### config.mk
export PLATFORM = ihp-sg13g2
export DESIGN_NAME = bin2bcd_disp_flat
export DESIGN_NICKNAME = d
export VERILOG_FILES = /design/src/rtl/bin2bcd_disp_if.sv /design/src/rtl/bin2bcd_disp.sv /design/src/flat_wrapper.sv
export SDC_FILE = /design/constraint.sdc
export NUM_CORES = 1
export LEC_CHECK = 0
export ABC_AREA = 1
export BUFFER_PORTS_ARGS = -buffer_cell sg13g2_buf_1
export CORE_ASPECT_RATIO = 1.75
export CORE_MARGIN = 25
export CORE_UTILIZATION = 30
export CTS_BUF_LIST = sg13g2_buf_4
export CTS_CLUSTER_DIAMETER = 150
export CTS_CLUSTER_SIZE = 7
export DETAILED_ROUTE_END_ITERATION = 12
export PLACE_DENSITY_LB_ADDON = 0.3
export SETUP_SLACK_MARGIN = 0.15
export SLEW_MARGIN = 20
export SYNTH_ARGS = -nofsm -noshare
export SYNTH_HDL_FRONTEND = slang
export SYNTH_SLANG_ARGS = --single-unit
export TNS_END_PERCENT = 10
### constraint.sdc
create_clock -name i_clk -period 2.9 [get_ports i_clk]
set_clock_uncertainty 0.1 [all_clocks]
set_input_delay 0.29 -clock i_clk [delete_from_list [all_inputs] [get_ports i_clk]]
set_output_delay 0.29 -clock i_clk [all_outputs]
set_load 0.01 [all_outputs]
### src/rtl/bin2bcd_disp_if.sv
// Request channel of the binary-to-BCD display converter: a value plus a valid/ready handshake.
// The master drives i_valid/i_data, and the converter (slave) answers with o_ready.
interface bin2bcd_disp_if #(
   parameter int DATA_W = 32
) ();

   logic              i_valid;
   logic [DATA_W-1:0] i_data;
   logic              o_ready;

   modport master (
      output i_valid,
      output i_data,
      input  o_ready
   );

   modport slave (
      input  i_valid,
      input  i_data,
      output o_ready
   );

endinterface : bin2bcd_disp_if

### src/rtl/bin2bcd_disp.sv
// Sequential double-dabble converter (one bit per clock) feeding an 8-digit seven-segment stage.
// Optional macro BCD_BLANK_LEADING_ZERO_EN blanks leading zero digits with code 4'hF.
module bin2bcd_disp #(
   parameter int DATA_W = 32
) (
   input  logic              i_clk,
   input  logic              i_rst,
   bin2bcd_disp_if.slave     io_req,
   output logic              o_valid,
   output logic              o_ovf,
   output logic [6:0]        io_hex0_o,
   output logic [6:0]        io_hex1_o,
   output logic [6:0]        io_hex2_o,
   output logic [6:0]        io_hex3_o,
   output logic [6:0]        io_hex4_o,
   output logic [6:0]        io_hex5_o,
   output logic [6:0]        io_hex6_o,
   output logic [6:0]        io_hex7_o
);

   localparam int                CNT_W    = $clog2(DATA_W);
   localparam logic [CNT_W-1:0]  LAST_BIT = CNT_W'(DATA_W - 1);
   localparam logic [DATA_W-1:0] SAT_VAL  = DATA_W'(99_999_999);

   typedef enum logic [1:0] {
      S_IDLE,
      S_SHIFT,
      S_DONE
   } state_t;

   state_t            r_state;
   state_t            w_state_nxt;
   logic              w_accept;

   logic [DATA_W-1:0] r_bin;
   logic [31:0]       r_scratch;
   logic [CNT_W-1:0]  r_bit_cnt;
   logic              r_pend_ovf;

   logic [31:0]       w_corr;
   logic [7:0][3:0]   w_digit;
   logic              w_sat;

   logic [7:0][3:0]   r_hex;
   logic              r_valid;
   logic              r_ovf;

   // ------------------------------------------------------------------
   // Control FSM
   // ------------------------------------------------------------------
   always_ff @(posedge i_clk) begin
      // NOTE: state and data registers use non-blocking assignments so every
      // flop samples the pre-edge values regardless of statement order.
      if (i_rst) begin
         r_state <= S_IDLE;
      end else begin
         r_state <= w_state_nxt;
      end
   end

   always_comb begin
      // NOTE: every output of this block gets a default first, so no path
      // through the case can leave a value unassigned and infer a latch.
      w_state_nxt    = r_state;
      io_req.o_ready = 1'b0;
      w_accept       = 1'b0;
      case (r_state)
         S_IDLE: begin
            io_req.o_ready = 1'b1;
            if (io_req.i_valid) begin
               w_accept    = 1'b1;
               w_state_nxt = S_SHIFT;
            end
         end
         S_SHIFT: begin
            if (r_bit_cnt == LAST_BIT) begin
               w_state_nxt = S_DONE;
            end
         end
         S_DONE: begin
            w_state_nxt = S_IDLE;
         end
         default: begin
            w_state_nxt = S_IDLE;
         end
      endcase
   end

   // ------------------------------------------------------------------
   // Double-dabble datapath
   // ------------------------------------------------------------------
   assign w_sat = (io_req.i_data > SAT_VAL);

   // Add-3 correction of all eight nibbles, each from its own pre-correction value.
   always_comb begin
      w_corr = r_scratch;
      for (int k = 0; k < 8; k++) begin
         if (r_scratch[4*k +: 4] >= 4'd5) begin
            w_corr[4*k +: 4] = r_scratch[4*k +: 4] + 4'd3;
         end
      end
   end

   // NOTE: the working registers carry no reset; they are always loaded at
   // accept before being read, and reset already forces the FSM to IDLE.
   always_ff @(posedge i_clk) begin
      if (w_accept) begin
         r_bin      <= w_sat ? SAT_VAL : io_req.i_data;
         r_pend_ovf <= w_sat;
         r_scratch  <= '0;
         r_bit_cnt  <= '0;
      end else if (r_state == S_SHIFT) begin
         {r_scratch, r_bin} <= {w_corr, r_bin} << 1;
         r_bit_cnt          <= r_bit_cnt + CNT_W'(1);
      end
   end

   // ------------------------------------------------------------------
   // Digit formatting
   // ------------------------------------------------------------------
`ifdef BCD_BLANK_LEADING_ZERO_EN
   logic w_lead;

   // Walk down from the top digit; stay blank until the first non-zero nibble.
   always_comb begin
      w_lead     = 1'b1;
      w_digit    = r_scratch;
      for (int k = 7; k >= 1; k--) begin
         if (r_scratch[4*k +: 4] != 4'd0) begin
            w_lead = 1'b0;
         end
         if (w_lead) begin
            w_digit[k] = 4'hF;
         end
      end
   end
`else
   assign w_digit = r_scratch;
`endif

   // ------------------------------------------------------------------
   // Registered display outputs, all eight digits updated together
   // ------------------------------------------------------------------
   always_ff @(posedge i_clk) begin
      if (i_rst) begin
         r_hex   <= '0;
         r_valid <= 1'b0;
         r_ovf   <= 1'b0;
      end else begin
         r_valid <= (r_state == S_DONE);
         if (r_state == S_DONE) begin
            r_hex <= w_digit;
            r_ovf <= r_pend_ovf;
         end
      end
   end

   assign o_valid   = r_valid;
   assign o_ovf     = r_ovf;
   assign io_hex0_o = {3'b000, r_hex[0]};
   assign io_hex1_o = {3'b000, r_hex[1]};
   assign io_hex2_o = {3'b000, r_hex[2]};
   assign io_hex3_o = {3'b000, r_hex[3]};
   assign io_hex4_o = {3'b000, r_hex[4]};
   assign io_hex5_o = {3'b000, r_hex[5]};
   assign io_hex6_o = {3'b000, r_hex[6]};
   assign io_hex7_o = {3'b000, r_hex[7]};

endmodule : bin2bcd_disp

### src/flat_wrapper.sv
// flat-port wrapper written by rule: the top's interface ports become plain ports
module bin2bcd_disp_flat 
#(
   parameter int DATA_W = 32
)
  (i_clk, i_rst, o_valid, o_ovf, io_hex0_o, io_hex1_o, io_hex2_o, io_hex3_o, io_hex4_o, io_hex5_o, io_hex6_o, io_hex7_o, io_req_i_valid, io_req_i_data, io_req_o_ready);
  bin2bcd_disp_if #(.DATA_W(DATA_W)) io_req_i ();
  input  logic i_clk;
  input  logic i_rst;
  output logic o_valid;
  output logic o_ovf;
  output logic [6:0] io_hex0_o;
  output logic [6:0] io_hex1_o;
  output logic [6:0] io_hex2_o;
  output logic [6:0] io_hex3_o;
  output logic [6:0] io_hex4_o;
  output logic [6:0] io_hex5_o;
  output logic [6:0] io_hex6_o;
  output logic [6:0] io_hex7_o;
  input wire logic [$bits(io_req_i.i_valid)-1:0] io_req_i_valid;
  input wire logic [$bits(io_req_i.i_data)-1:0] io_req_i_data;
  output wire logic [$bits(io_req_i.o_ready)-1:0] io_req_o_ready;
  assign io_req_i.i_valid = io_req_i_valid;
  assign io_req_i.i_data = io_req_i_data;
  assign io_req_o_ready = io_req_i.o_ready;
  bin2bcd_disp #(.DATA_W(DATA_W)) u_core (.i_clk(i_clk), .i_rst(i_rst), .io_req(io_req_i), .o_valid(o_valid), .o_ovf(o_ovf), .io_hex0_o(io_hex0_o), .io_hex1_o(io_hex1_o), .io_hex2_o(io_hex2_o), .io_hex3_o(io_hex3_o), .io_hex4_o(io_hex4_o), .io_hex5_o(io_hex5_o), .io_hex6_o(io_hex6_o), .io_hex7_o(io_hex7_o));
endmodule
After elaboration in Yosys (flattened, before gate mapping). Cells that the tools add are included.

Output and inout bits: 59. Register bits after elaboration: 106. Word-level logic and storage cells: 58.

$add $sub $neg: 9. Reduce and logical (&&, ||, !) cells: 3. Mux-type cells: 17. $lt $le $gt $ge: 9. Equal/unequal tests: 5.

Operators with widths (number): 32-bit 2-to-1 mux (3); 4-bit by 3-bit >= comparator with 1-bit output (second input constant) (8); 32-bit by 27-bit greater-than comparator with 1-bit output (second input constant) (1); 4-bit by 2-bit adder with 4-bit output (second input constant) (7); 4-bit 2-to-1 mux (7); 5-bit by 1-bit adder with 5-bit output (second input constant) (1); 5-bit equality test (second input constant) (1); 2-bit 2-to-1 mux (2); 2-bit case mux with 2 select lines (1); 3-bit by 2-bit adder with 3-bit output (second input constant) (1); 1-bit 2-to-1 mux (3); 3-bit 2-to-1 mux (1); 2-bit by 1-bit equality test with 1-bit output (second input constant) (1); 2-bit equality test (second input constant) (1); 2-bit logical NOT (1); 2-bit by 1-bit inequality test with 1-bit output (second input constant) (1); 2-bit inequality test (second input constant) (1); 2-bit AND reduction (1); 2-bit nonzero test (1).

Longest topological paths before layout. Gate-level depths: netlist of run 1.

Depth in word-level cells: 3. Mapped depth: 11.

Least setup slack after synthesis of run 1. OpenSTA, ideal clock, no wires.

Kind: input to register. Start: input port io_req_i_data[10]. End: register u_core.r_bin[0]. Cell stages on the path: 9. Arrival time: 0.868 ns. Setup time: 0.122 ns. Required time: 2.678 ns. Path slack: 1.810 ns. Cell sequence: nor2_2 > nand3_1 > nand2_2 > nand2_2 > nand2_2 > nand2_2 > buf_8 > o21ai_1 > nand2_1.

Word-level cells in the longest chain between the ends: 3.

RTL lines: start: declaration (RTL line flat_wrapper.sv:21) `input wire logic [$bits(io_req_i.i_data)-1:0] io_req_i_data;`; 32-bit by 27-bit greater-than comparator with 1-bit output (RTL line bin2bcd_disp.sv:92) `assign w_sat = (io_req.i_data > SAT_VAL);`; 32-bit 2-to-1 mux (RTL line bin2bcd_disp.sv:108) `r_bin <= w_sat ? SAT_VAL : io_req.i_data;`; 32-bit 2-to-1 mux (RTL line bin2bcd_disp.sv:107) `if (w_accept) begin`; end signal: assignment (RTL line bin2bcd_disp.sv:108); end signal: assignment (RTL line bin2bcd_disp.sv:113) `{r_scratch, r_bin} <= {w_corr, r_bin} << 1;`; end: declaration (RTL line bin2bcd_disp.sv:35) `logic [DATA_W-1:0] r_bin;`.

Every way passes these cells. A chain may end at the register's enable or synchronous reset.

Worst setup path after layout of run 1.
Start: register u_core.r_state[0]. End: register u_core.r_hex (netlist bit u_core.io_hex7_o[3]).

Word-level cells in the longest chain between the ends: 1.

RTL lines: start: declaration (RTL line bin2bcd_disp.sv:31) `state_t r_state;`; start signal: assignment (RTL line bin2bcd_disp.sv:57) `r_state <= w_state_nxt;`; 2-bit equality test (RTL line bin2bcd_disp.sv:151) `if (r_state == S_DONE) begin`; end signal: assignment (RTL line bin2bcd_disp.sv:152) `r_hex <= w_digit;`; end: declaration (RTL line bin2bcd_disp.sv:44) `logic [7:0][3:0] r_hex;`.

Every way passes these cells.

==> reports/qor.log, run 1 <==
INFO  finish         finish.instance_area=0.0111mm2
INFO  logic_synthesis synth_seq_cells=106
INFO  status         run_status=finished, violations left
INFO  power_and_ir_drop power_frac_seq=0.701
INFO  grt            vias_in_the_first_global_route=4,337
INFO  grt            global_route.overflow_total=0
INFO  clock_network  clock_sink_count=106
INFO  grt            grt_start_max_net_pins=17
INFO  die            boundaryPins=94
INFO  sta            period_share=0.543
INFO  finish         final_cell_count_no_fill=830
INFO  clock_network  clkLatencyLatePin=300ps
INFO  clock_network  clockBufferDepth=2
INFO  power_and_ir_drop power_leakage=1300nW
INFO  drt            avgViaCountPerCell=5.10
INFO  power_and_ir_drop switching_share=0.205
INFO  sta            hold_ws=103ps
INFO  die            design.die.area=0.0533mm2
INFO  placement      numPortBuffers=69
INFO  placement      post_dp_area=0.0109mm2
INFO  finish         utilization=0.353
INFO  placement      placedCellCount=807
INFO  worst_setup_path timing.setup.critical_path_class=reg2reg
INFO  placement      place_congestion=0.518
INFO  finish         areaGrowthSynthToFinish=15.6%
INFO  finish         final_common_cell=sg13g2_buf_1
INFO  run            timing.max_cap.violations=0
INFO  power_and_ir_drop power_density=290mW/mm2
INFO  logic_synthesis syn-mean-instance-area=15.5um2
INFO  die            row_count=62
INFO  sta            slew_violations=0
INFO  finish         layout_common_cells=sg13g2_buf_1 (117), sg13g2_dfrbpq_1 (106), sg13g2_tiehi (106)
INFO  power_and_ir_drop pwr-share-comb=0.131
INFO  status         violations=max-fanout violations
INFO  drt            wl=18.0mm
INFO  clock_network  post_cts_resize_count=0
INFO  die            die-width=186um
INFO  sta            max_slew.worst_pin.slew=273ps
INFO  worst_setup_path worstPathArrival=1650ps
INFO  worst_setup_path critical_path.max_fanout=8
INFO  sta            report.final.hold_viol_count=0
INFO  sta            timing.fmax=635MHz
INFO  die            die-height=287um
INFO  hold_path      kind_of_path_behind_the_tightest_hold_check=in2reg
INFO  drt            vias=4,230
INFO  placement      dpl.hpwl=14.5mm
INFO  power_and_ir_drop totalPowerFinal=3.24mW
INFO  sta            final_worst_setup_slack=1320ps
INFO  sta            drv_fanout=1
INFO  die            initial_core_util=0.305
INFO  finish         n_fill_cell=2,129
INFO  drt            first_pass_iteration_count_of_the_detailed_router=4
INFO  placement      dpl_worst_slack=1260ps
INFO  clock_network  holdBufCountCts=0
INFO  clock_network  h-tree-depth=4
INFO  grt            antenna_violations_before_repair=0
INFO  power_and_ir_drop clockPowerShare=0.168
INFO  clock_network  post-cts-setup-buffers=0
INFO  grt            grt_first_pass_wirelength=27.7mm
INFO  clock_network  number_of_buffers_created_by_cts=17
INFO  logic_synthesis yosys_warnings=1
INFO  sta            setup_viol_count_final=0
INFO  logic_synthesis synthesis.area=0.00964mm2
INFO  sta            setup_total_negative_slack=0ps
INFO  finish         antennaDiodeCount=0
INFO  clock_network  cts_tree=done
INFO  power_and_ir_drop internal-power=2.57mW
INFO  sta            max_slew_margin=0.891
INFO  power_and_ir_drop worst_ir_drop_vdd=3660uV
INFO  drt            ant_nets=0
INFO  die            tapCellCount=0
INFO  logic_synthesis synthDistinctLibCells=25
INFO  worst_setup_path timing.critical_path.required=2970ps
INFO  logic_synthesis synth_seq_area_share=0.539
INFO  clock_network  cts.clk_slew.worst_paths=50ps
INFO  drt            dr.first_iter.drc_count=166
INFO  die            core_box_area=0.0316mm2
INFO  finish         nNetsFinal=861
INFO  clock_network  clockRootBuffer=sg13g2_buf_4
INFO  logic_synthesis synthesized_netlist_cell_count=621
INFO  drt            avgRoutedWirePerCell=21.7um
INFO  drt            residual_drc_count=0
INFO  power_and_ir_drop p_sw=0.662mW
INFO  sta            finalWorstPathRequiredPeriod=1580ps
INFO  grt            grtUsageTotal=0.0466
INFO  finish         post_route_cells_drive_above_1_share=0.0614
INFO  worst_setup_path critical_path.startpoint_type=flip-flop
INFO  worst_setup_path crit_path_end_kind=flip-flop
INFO  sta            setup_repair_after_global_routing_missed_its_margin=no
## synth_stat cells, drive strengths merged
master  number  share of area
dfrbpq     106           0.54
nand2b      14          0.013
o21ai       87          0.082
tiehi        1        0.00075
nand2       84          0.067
a22oi       13          0.015
nor2        61          0.050
nand3       29          0.027
nor3         6         0.0064
inv         51          0.030
nand3b       7         0.0092
tielo        1        0.00075
xnor2        7          0.011
nor2b       20          0.021
a21oi       75          0.071
buf         59          0.057
## worst max-delay path, stage by stage, from the launching register on
cell and delay (ps):
sg13g2_dfrbpq_1 190, sg13g2_inv_1 50, sg13g2_nand2_1 200, sg13g2_inv_2 160, sg13g2_buf_1 190, sg13g2_buf_1 210, sg13g2_buf_1 200, sg13g2_o21ai_1 80
sg13g2_a21oi_1 70
## sequential cells by signal, indices dropped and copies added, names as in the netlist
name / count
u_core.o_valid: 1
u_core.io_hex1_o: 4
u_core.r_state: 2
u_core.io_hex4_o: 4
u_core.io_hex6_o: 4
u_core.io_hex7_o: 4
u_core.r_bin: 32
u_core.io_hex3_o: 4
u_core.io_hex2_o: 4
u_core.o_ovf: 1
u_core.r_scratch: 32
u_core.io_hex5_o: 4
u_core.r_bit_cnt: 5
u_core.io_hex0_o: 4
u_core.r_pend_ovf: 1
## power by group through the flow
| stage | Combinational (mW) | Sequential [mW] | Clock [mW] |
|---|---|---|---|
| after floorplan | 0.339 | 2.27 | 0 |
| after global placement | 0.420 | 2.30 | 0 |
| after detailed placement | 0.422 | 2.30 | 0 |
| after CTS | 0.424 | 2.27 | 0.578 |
| after global routing | 0.487 | 2.28 | 0.627 |
| final | 0.424 | 2.27 | 0.544 |
## layer usage
metal   part of all wire  routed length (um)  track usage  vias up
Metal1                 -                   -            -     2389
Metal2              0.56               10100        0.122     1787
Metal3              0.42                7640       0.0700       54
Metal4             0.016                 293            0        0
Metal5                 0                   0            0        -
## final timing paths
kind	from	end	slack (ps)	cells after the start
setup reg to reg	u_core.r_state[0]$_SDFFE_PP0P_	u_core.io_hex7_o[3]$_SDFFE_PP0P_	1320	8
setup / recovery	u_core.r_state[0]$_SDFFE_PP0P_	u_core.io_hex7_o[3]$_SDFFE_PP0P_	1320	8
hold / removal	io_req_i_data[0]	u_core.r_bin[0]$_SDFFCE_PN0P_	100	3
hold reg to reg	u_core.io_hex5_o[1]$_SDFFE_PP0P_	u_core.io_hex5_o[1]$_SDFFE_PP0P_	190	2
## cells by family (layout without fill, tap and decap cells)
logic type / count (synthesis) / in the layout / synth area share
AO/OA/AOI/OAI: 175 / 175 / 0.167
flip-flops: 106 / 106 / 0.539
XOR/XNOR: 7 / 7 / 0.0105
other: 2 / 130 / 0.00151
buffers and inverters: 110 / 191 / 0.0879
AND/OR/NAND/NOR: 221 / 221 / 0.195
## area by class of cell
| type | count | area, um2 | share of cell area |
|---|---|---|---|
| clock inverter | 6 | 32.7 | 0.00293 |
| multi-input combinational | 403 | 3590 | 0.322 |
| sequential | 106 | 5190 | 0.466 |
| tie | 130 | 943 | 0.0846 |
| inverter | 51 | 294 | 0.0264 |
| clock buffer | 17 | 247 | 0.0221 |
| timing repair buffer | 117 | 849 | 0.0762 |
(Power assumes the default switching activity.)
==> run 2: changes to the inputs <==
==> constraint.sdc (replaced) <==
create_clock -name i_clk -period 1.6 [get_ports i_clk]
set_clock_uncertainty 0.1 [all_clocks]
set_input_delay 0.16 -clock i_clk [delete_from_list [all_inputs] [get_ports i_clk]]
set_output_delay 0.16 -clock i_clk [all_outputs]
set_load 0.01 [all_outputs]
==> run 2 against run 1 <==
  * The flow still finishes with violations (max-fanout violations)
  * Register-to-register slack got worse by 990 ps
  * Clock power up 84%
  * Core utilization up 0.52 points
  * Via count increased by 0.87%
  * Hold slack worse by 88 ps
  * Die area is the same
  * Largest cell class unchanged
==> reports/qor.log, run 2 (same netlist as run 1, synthesis figures left out) <==
INFO  status         run_status=finished, violations left
INFO  status         violations=max-fanout violations
INFO  finish         n_fill_cell=2,110 [-0.89%]
INFO  sta            slew_violations=0 [unchanged]
INFO  grt            antenna_violations_before_repair=0 [unchanged]
INFO  clock_network  cts.clk_slew.worst_paths=50ps [about the same]
INFO  placement      dpl_worst_slack=262ps [-996 ps]
INFO  worst_setup_path crit_slowest_cell=sg13g2_dlygate4sd3_1
INFO  clock_network  cts_tree=done
INFO  placement      numPortBuffers=69 [unchanged]
INFO  grt            vias_in_the_first_global_route=4,313 [-0.55%]
INFO  grt            grt_start_max_net_pins=17 [unchanged]
INFO  power_and_ir_drop p_sw=1.21mW [+83%]
INFO  sta            hold_ws=15.5ps [-87.9 ps]
INFO  placement      place_congestion=0.510 [-1.7%]
INFO  sta            timing.fmax=766MHz
INFO  worst_setup_path max_stage_delay=360ps [+150 ps]
INFO  sta            report.final.hold_viol_count=0 [unchanged]
INFO  grt            grtUsageTotal=0.0476 [+0.00104]
INFO  finish         nNetsFinal=875 [+1.6%]
INFO  sta            period_share=0.816
INFO  drt            ant_nets=0 [unchanged]
INFO  finish         areaGrowthSynthToFinish=17.3%
INFO  power_and_ir_drop clockPowerShare=0.170 [+0.002]
INFO  placement      placedCellCount=819 [+1.5%]
INFO  worst_setup_path critical_path.max_fanout=8 [unchanged]
INFO  power_and_ir_drop worst_ir_drop_vdd=4770uV [+31%]
INFO  sta            max_slew.worst_pin.slew=207ps [-65.5 ps]
INFO  worst_setup_path timing.critical_path.buf_inv=4 [-1]
INFO  finish         biggestRegsByFlops=u_core.r_bin x32, u_core.r_scratch x32, u_core.r_bit_cnt x5
INFO  die            initial_core_util=0.305 [unchanged]
INFO  run            timing.max_cap.violations=0 [unchanged]
INFO  clock_network  h-tree-depth=4 [unchanged]
INFO  sta            setup_total_negative_slack=0ps [unchanged]
INFO  worst_setup_path cpLargestDelayFamily=buffers and inverters
INFO  die            tapCellCount=0 [unchanged]
INFO  sta            final_worst_setup_slack=294ps [-1030 ps]
INFO  clock_network  clockBufferDepth=2 [unchanged]
INFO  power_and_ir_drop internal-power=4.67mW [+82%]
INFO  sta            finalWorstPathRequiredPeriod=1310ps
INFO  drt            wl=18.3mm [+1.5%]
INFO  grt            grt_first_pass_wirelength=28.3mm [+2.0%]
INFO  power_and_ir_drop pwr-share-comb=0.131 [about the same]
INFO  die            core_box_area=0.0316mm2 [unchanged]
INFO  finish         layout_common_cells=sg13g2_buf_1 (121), sg13g2_dfrbpq_1 (106), sg13g2_tiehi (106)
INFO  power_and_ir_drop power_density=520mW/mm2 [+79%]
INFO  sta            drv_fanout=1 [unchanged]
INFO  drt            dr.first_iter.drc_count=220 [+33%]
INFO  drt            residual_drc_count=0 [unchanged]
INFO  die            die-height=287um [unchanged]
INFO  power_and_ir_drop switching_share=0.206 [+0.00172]
INFO  clock_network  clockRootBuffer=sg13g2_buf_4
INFO  drt            avgViaCountPerCell=5.06 [-0.80%]
INFO  sta            setup_viol_count_final=0 [unchanged]
INFO  worst_setup_path crit_path_cell_trace=dlygate4sd3_1 -> buf_1 -> nor2_2 -> nand3_1 -> nand2_2 -> nand2_2 -> nand2_2 -> buf_1 -> buf_1 -> nand3_1 -> a22oi_1
INFO  grt            global_route.overflow_total=0 [unchanged]
INFO  clock_network  clkLatencyLatePin=300ps [about the same]
INFO  die            die-width=186um [unchanged]
INFO  placement      post_dp_area=0.0110mm2 [+1.2%]
INFO  die            boundaryPins=94 [unchanged]
INFO  drt            vias=4,267 [+0.87%]
INFO  power_and_ir_drop power_leakage=1290nW [-0.47%]
INFO  clock_network  number_of_buffers_created_by_cts=17 [unchanged]
INFO  finish         final_common_cell=sg13g2_buf_1
INFO  worst_setup_path worstPathArrival=1380ps [-270 ps]
INFO  die            design.die.area=0.0533mm2 [unchanged]
INFO  clock_network  clock_sink_count=106 [unchanged]
INFO  sta            setup_repair_after_global_routing_missed_its_margin=no
INFO  worst_setup_path timing.setup.critical_path_class=in2reg
INFO  worst_setup_path timing.critical_path.required=1670ps [-1300 ps]
INFO  placement      dpl.hpwl=14.6mm [+0.84%]
INFO  hold_path      kind_of_path_behind_the_tightest_hold_check=in2reg
INFO  die            row_count=62 [unchanged]
INFO  worst_setup_path crit_path_end_kind=flip-flop
INFO  worst_setup_path critical_path.startpoint_type=input pin
INFO  finish         finish.instance_area=0.0113mm2 [+1.5%]
INFO  finish         final_cell_count_no_fill=844 [+1.7%]
INFO  finish         post_route_cells_drive_above_1_share=0.0699 [+0.00846]
INFO  drt            avgRoutedWirePerCell=21.6um [-0.18%]
INFO  power_and_ir_drop power_frac_seq=0.698 [-0.003]
INFO  sta            max_slew_margin=0.917 [+0.0261]
INFO  finish         antennaDiodeCount=0 [unchanged]
INFO  drt            first_pass_iteration_count_of_the_detailed_router=4 [unchanged]
-- run 2: cell count changes in the layout (fill, tap and decap cells not counted), sizes merged --
cell         previous run  this run
buf                   134       146
dlygate4sd3             0         2
-- run 2: layout make-up --
cell class                      count  area, um2  area share
Sequential cell                   106       5190       0.459
Multi-Input combinational cell    403       3590       0.317
Clock inverter                      6       32.7     0.00289
Clock buffer                       17        247      0.0218
Tie cell                          130        943      0.0834
Inverter                           51        298      0.0263
Timing Repair Buffer              131       1010      0.0892
-- run 2: metal layers --
metal	vias to the layer above	track usage	wire (um)
Metal3	35	0.0704	7760
Metal5	-	0	7
Metal4	2	0	198
Metal1	2412	-	-
Metal2	1818	0.126	10300
-- run 2: worst paths after layout --
path / from / end / slack [ps] / cells past startpoint
setup / recovery: io_req_i_data[12] / u_core.r_bin[12]$_DFFE_PP_ / 290 / 11
setup reg to reg: u_core.r_state[1]$_SDFFE_PP0P_ / u_core.r_bin[15]$_DFFE_PP_ / 330 / 7
hold reg to reg: u_core.io_hex0_o[1]$_SDFFE_PP0P_ / u_core.io_hex0_o[1]$_SDFFE_PP0P_ / 190 / 2
hold / removal: i_rst / u_core.o_valid$_SDFF_PP0_ / 20 / 2
-- run 2: worst register-to-register path, delay by kind of cell, from the launching register on --
| family | cells | stage delay [ps] |
|---|---|---|
| buffers and inverters | 2 | 320 |
| AO/OA/AOI/OAI | 1 | 60 |
| AND/OR/NAND/NOR | 4 | 470 |
| flip-flops | 1 | 210 |
-- run 2: power groups by stage --
| stage | clock [mW] | combinational [mW] | sequential [mW] |
|---|---|---|---|
| detailed placement | 0 | 0.772 | 4.17 |
| global placement | 0 | 0.766 | 4.16 |
| CTS | 1.06 | 0.777 | 4.11 |
| global route | 1.16 | 0.892 | 4.13 |
| finish | 1.00 | 0.773 | 4.11 |
| floorplan | 0 | 0.614 | 4.12 |
-- run 2: repair_timing --
item,4_1_cts,5_1_grt
endpoints found under the hold margin,1,1
hold buffers,1,1
gates resized for setup,0,1
setup buffers,0,0
endpoints found under the setup margin,0,4
-- run 2: through the flow --
stage | utilization | power, mW
finish | 0.358 | 5.88
global route | 0.358 | 6.18
CTS | 0.357 | 5.95
detailed placement | 0.348 | 4.94
global placement | 0.348 | 4.93
floorplan | - | 4.73
==> run 3: changes to the inputs <==
--- a/config.mk
+++ b/config.mk
@@ -5,7 +5,7 @@
 export SDC_FILE = /design/constraint.sdc
 export NUM_CORES = 1
 export LEC_CHECK = 0
-export ABC_AREA = 1
+export ABC_AREA = 0
 export BUFFER_PORTS_ARGS = -buffer_cell sg13g2_buf_1
 export CORE_ASPECT_RATIO = 1.75
 export CORE_MARGIN = 25
==> constraint.sdc (replaced) <==
create_clock -name i_clk -period 1.34 [get_ports i_clk]
set_clock_uncertainty 0.1 [all_clocks]
set_input_delay 0.134 -clock i_clk [delete_from_list [all_inputs] [get_ports i_clk]]
set_output_delay 0.134 -clock i_clk [all_outputs]
set_load 0.01 [all_outputs]
==> run 3 against run 2 <==
  * Wire length up 1.1%
  * Critical endpoint is now u_core.r_bin[24]$_DFFE_PP_
  * Sequential power up 7.5%
  * Count of clock-buffer cells in the layout unchanged
  * Synthesized area up 3.6%
  * Hold slack better by 6.4 ps
  * Design area up 5.6%
  * Sequential share of layout area shrank 2.4 points
  * Flip-flop and latch count unchanged
  * Die area is 2.8% higher
  * The run still ends with max-fanout violations unresolved
  * First-iteration DRC count is 1.4% lower
  * Synthesized cell count shrank 0.97%
  * Critical path depth is 4 lower
==> reports/qor.log, run 3 <==
INFO  sta            timing.fmax=842MHz
INFO  logic_synthesis synthesis.area=0.00999mm2 [+3.6%]
INFO  placement      dpl.hpwl=14.4mm [-1.5%]
INFO  drt            metal4_length=212um [+7.1%]
INFO  power_and_ir_drop power_leakage=1330nW [+3.2%]
INFO  logic_synthesis commonest_cells_in_the_synthesized_netlist=sg13g2_nand2_1 (107), sg13g2_dfrbpq_1 (106), sg13g2_o21ai_1 (83)
INFO  power_and_ir_drop pwr-share-comb=0.086 [-0.045]
INFO  clock_network  clock_sink_count=106 [unchanged]
INFO  status         run_status=finished, violations left
INFO  clock_network  clockRootBuffer=sg13g2_buf_4
INFO  logic_synthesis synth_top_flop_cell=sg13g2_dfrbpq_1
INFO  finish         biggestRegsByFlops=u_core.r_bin x32, u_core.r_scratch x32, u_core.r_bit_cnt x5
INFO  logic_synthesis synth_seq_cells=106 [unchanged]
INFO  drt            wl=18.5mm [+1.1%]
INFO  logic_synthesis synthDistinctLibCells=33 [+32%]
INFO  logic_synthesis synth_seq_area_share=0.520 [-0.0185]
INFO  grt            gr-usage-metal2=0.118 [-0.00761]
INFO  run            timing.max_cap.violations=0 [unchanged]
INFO  finish         nNetsFinal=873 [-0.23%]
INFO  logic_synthesis synthDominantCellAreaShare=0.520 [-0.0185]
INFO  placement      numPortBuffers=69 [unchanged]
INFO  drt            avgRoutedWirePerCell=21.9um [+1.3%]
INFO  worst_setup_path crit_path_end_kind=flip-flop
INFO  grt            vias_in_the_first_global_route=4,525 [+4.9%]
INFO  power_and_ir_drop power_frac_seq=0.724 [+0.026]
INFO  clock_network  number_of_buffers_created_by_cts=17 [unchanged]
INFO  grt            global_route.overflow_total=0 [unchanged]
INFO  power_and_ir_drop totalPowerFinal=6.11mW [+3.8%]
INFO  drt            dr.first_iter.drc_count=217 [-1.4%]
INFO  logic_synthesis synth_most_common_cell=sg13g2_nand2_1
INFO  clock_network  clockBufferDepth=2 [unchanged]
INFO  die            boundaryPins=94 [unchanged]
INFO  finish         areaGrowthSynthToFinish=19.6%
INFO  drt            residual_drc_count=0 [unchanged]
INFO  sta            report.final.hold_viol_count=0 [unchanged]
INFO  power_and_ir_drop power_density=512mW/mm2 [-1.6%]
INFO  die            row_count=63 [+1.6%]
INFO  logic_synthesis synthesized_netlist_cell_count=615 [-0.97%]
INFO  die            core_box_area=0.0327mm2 [+3.4%]
INFO  drt            wl_metal2=10.6mm [+2.8%]
INFO  drt            wl_metal3=7.66mm [-1.3%]
INFO  grt            grtUsageTotal=0.0454 [-0.00221]
INFO  power_and_ir_drop switching_share=0.165 [-0.0415]
INFO  worst_setup_path timing.critical_path.required=1410ps [-260 ps]
INFO  finish         layout_common_cells=sg13g2_buf_1 (119), sg13g2_nand2_1 (107), sg13g2_tiehi (106)
INFO  sta            period_share=0.886
INFO  sta            drv_fanout=1 [unchanged]
INFO  clock_network  cts_tree=done
INFO  status         violations=max-fanout violations
INFO  power_and_ir_drop p_sw=1.01mW [-17%]
INFO  grt            grt_util_metal4=0 [unchanged]
INFO  die            initial_core_util=0.305 [+0.000398]
INFO  die            die-height=291um [+1.5%]
INFO  finish         n_fill_cell=2,135 [+1.2%]
INFO  clock_network  h-tree-depth=4 [unchanged]
INFO  die            tapCellCount=0 [unchanged]
INFO  die            design.die.area=0.0548mm2 [+2.8%]
INFO  logic_synthesis yosys_warnings=1 [unchanged]
INFO  drt            vias=4,379 [+2.6%]
INFO  logic_synthesis syn-mean-instance-area=16.2um2 [+4.6%]
INFO  clock_network  clkLatencyLatePin=300ps [about the same]
INFO  grt            grt_start_max_net_pins=17 [unchanged]
INFO  power_and_ir_drop clockPowerShare=0.190 [+0.020]
INFO  finish         final_common_cell=sg13g2_buf_1
INFO  sta            setup_repair_after_global_routing_missed_its_margin=yes
INFO  grt            grt_most_used_layer=Metal2
INFO  finish         post_route_cells_drive_above_1_share=0.0629 [-0.00696]
INFO  drt            avgViaCountPerCell=5.20 [+2.9%]
INFO  worst_setup_path critical_path.startpoint_type=input pin
INFO  grt            grt_first_pass_wirelength=28.8mm [+1.8%]
INFO  placement      place_congestion=0.523 [+2.7%]
INFO  finish         antennaDiodeCount=0 [unchanged]
INFO  finish         multi_input_area=0.00396mm2 [+10%]
INFO  hold_path      kind_of_path_behind_the_tightest_hold_check=in2reg
INFO  logic_synthesis post-synth-top-area-cell=sg13g2_dfrbpq_1
INFO  clock_network  cts.clk_slew.worst_paths=50ps [about the same]
INFO  drt            ant_nets=0 [unchanged]
INFO  finish         seqCellArea=0.00520mm2 [about the same]
INFO  worst_setup_path timing.setup.critical_path_class=in2reg
INFO  placement      dpl_worst_slack=108ps [-154 ps]
INFO  power_and_ir_drop internal-power=5.10mW [+9.3%]
INFO  grt            antenna_violations_before_repair=0 [unchanged]
INFO  sta            finalWorstPathRequiredPeriod=1190ps
INFO  sta            hold_ws=21.9ps [+6.40 ps]
INFO  grt            global_route.usage.metal3=0.0688 [-0.00167]
INFO  sta            setup_total_negative_slack=0ps [unchanged]
INFO  power_and_ir_drop worst_ir_drop_vdd=7210uV [+51%]
INFO  sta            max_slew.worst_pin.slew=298ps [+90.3 ps]
INFO  drt            first_pass_iteration_count_of_the_detailed_router=4 [unchanged]
INFO  sta            slew_violations=0 [unchanged]
INFO  die            die-width=188um [+1.3%]
INFO  worst_setup_path critical_path.max_fanout=6 [-2]
INFO  sta            max_slew_margin=0.881 [-0.0360]
INFO  sta            final_worst_setup_slack=153ps [-141 ps]
INFO  sta            setup_viol_count_final=0 [unchanged]
INFO  worst_setup_path worstPathArrival=1260ps [-120 ps]
INFO  logic_synthesis synth.area.top_cells=sg13g2_dfrbpq_1 (52%), sg13g2_nand2_1 (7.8%), sg13g2_o21ai_1 (7.5%)
==> run 3: cell count changes in the layout (fill, tap and decap cells not counted), moves of 9 or more <==
cell                  previous run  this run
sg13g2_nor2_1                   50        31
sg13g2_nand2b_1                 14         3
sg13g2_inv_1                    52        16
sg13g2_nand2_2                  10         1
sg13g2_nor2_2                   11         2
sg13g2_dlygate4sd3_1             2        21
sg13g2_nor2b_1                  13         0
sg13g2_nand3b_1                  7        17
sg13g2_mux2_1                    0        25
sg13g2_xor2_1                    0        10
sg13g2_a21oi_1                  75        59
sg13g2_nand2_1                  74       107
==> run 3: per-stage QoR <==
step | std cells | instance area (um2) | utilization
after floorplan | 743 | 10900 | -
after CTS | 837 | 11800 | 0.362
after detailed placement | 794 | 11200 | 0.343
final | 842 | 11900 | 0.365
after global routing | 842 | 11900 | 0.365
after global placement | 794 | 11200 | 0.343
==> run 3: critical path: stages <==
cell and delay, ps:
sg13g2_dlygate4sd3_1 360, sg13g2_buf_1 80, sg13g2_inv_1 50, sg13g2_nand4_1 170, sg13g2_a21o_2 220, sg13g2_buf_1 140
sg13g2_o21ai_1 120
==> run 3: cell type report <==
class,count,share of cell area
inverters,10,0.00456
clock buffers,17,0.0207
clock inverters,6,0.00274
multi-input cells,410,0.331
repair buffers,163,0.127
flip-flops and latches,106,0.435
tie cells,130,0.0790
==> run 3: metal layers <==
layer	share of wire	up-vias
Metal1	-	2456
Metal4	0.011	2
Metal2	0.57	1879
Metal3	0.41	42
Metal5	0.00065	-
==> run 3: worst paths after layout <==
kind	startpoint	endpoint	slack [ps]	cells after the start
setup / recovery	io_req_i_data[25]	u_core.r_bin[24]$_DFFE_PP_	150	7
hold / removal	io_req_i_data[21]	u_core.r_bin[21]$_DFFE_PP_	20	4
setup reg to reg	u_core.r_state[1]$_SDFFE_PP0P_	u_core.r_bin[13]$_DFFE_PP_	180	7
hold reg to reg	u_core.r_bin[30]$_DFFE_PP_	u_core.r_bin[30]$_DFFE_PP_	190	2
==> run 3: kinds of logic (layout without fill, tap and decap cells) <==
kind of cell	count (synthesis)	count (layout)	share of synthesized area
compound gates	165	165	0.157
xor+xnor	12	12	0.0174
buf+inv	97	196	0.0838
flops	106	106	0.520
mux	25	25	0.0454
other cells	2	130	0.00145
simple gates	208	208	0.175
==> run 3: repair_timing <==
action,in CTS,in global routing
hold endpoints to repair,19,2
setup buffers,1,3
gates resized for setup,7,10
hold buffers,19,2
setup endpoints to repair,23,38
gates cloned,0,0
pin swaps,1,1
==> run 3: power groups by stage <==
stage	Combinational, mW	Clock [mW]	Sequential, mW
detailed placement	0.464	0	4.49
finish	0.526	1.16	4.42
global route	0.591	1.34	4.42
CTS	0.507	1.23	4.42
global placement	0.462	0	4.49
floorplan	0.381	0	4.47
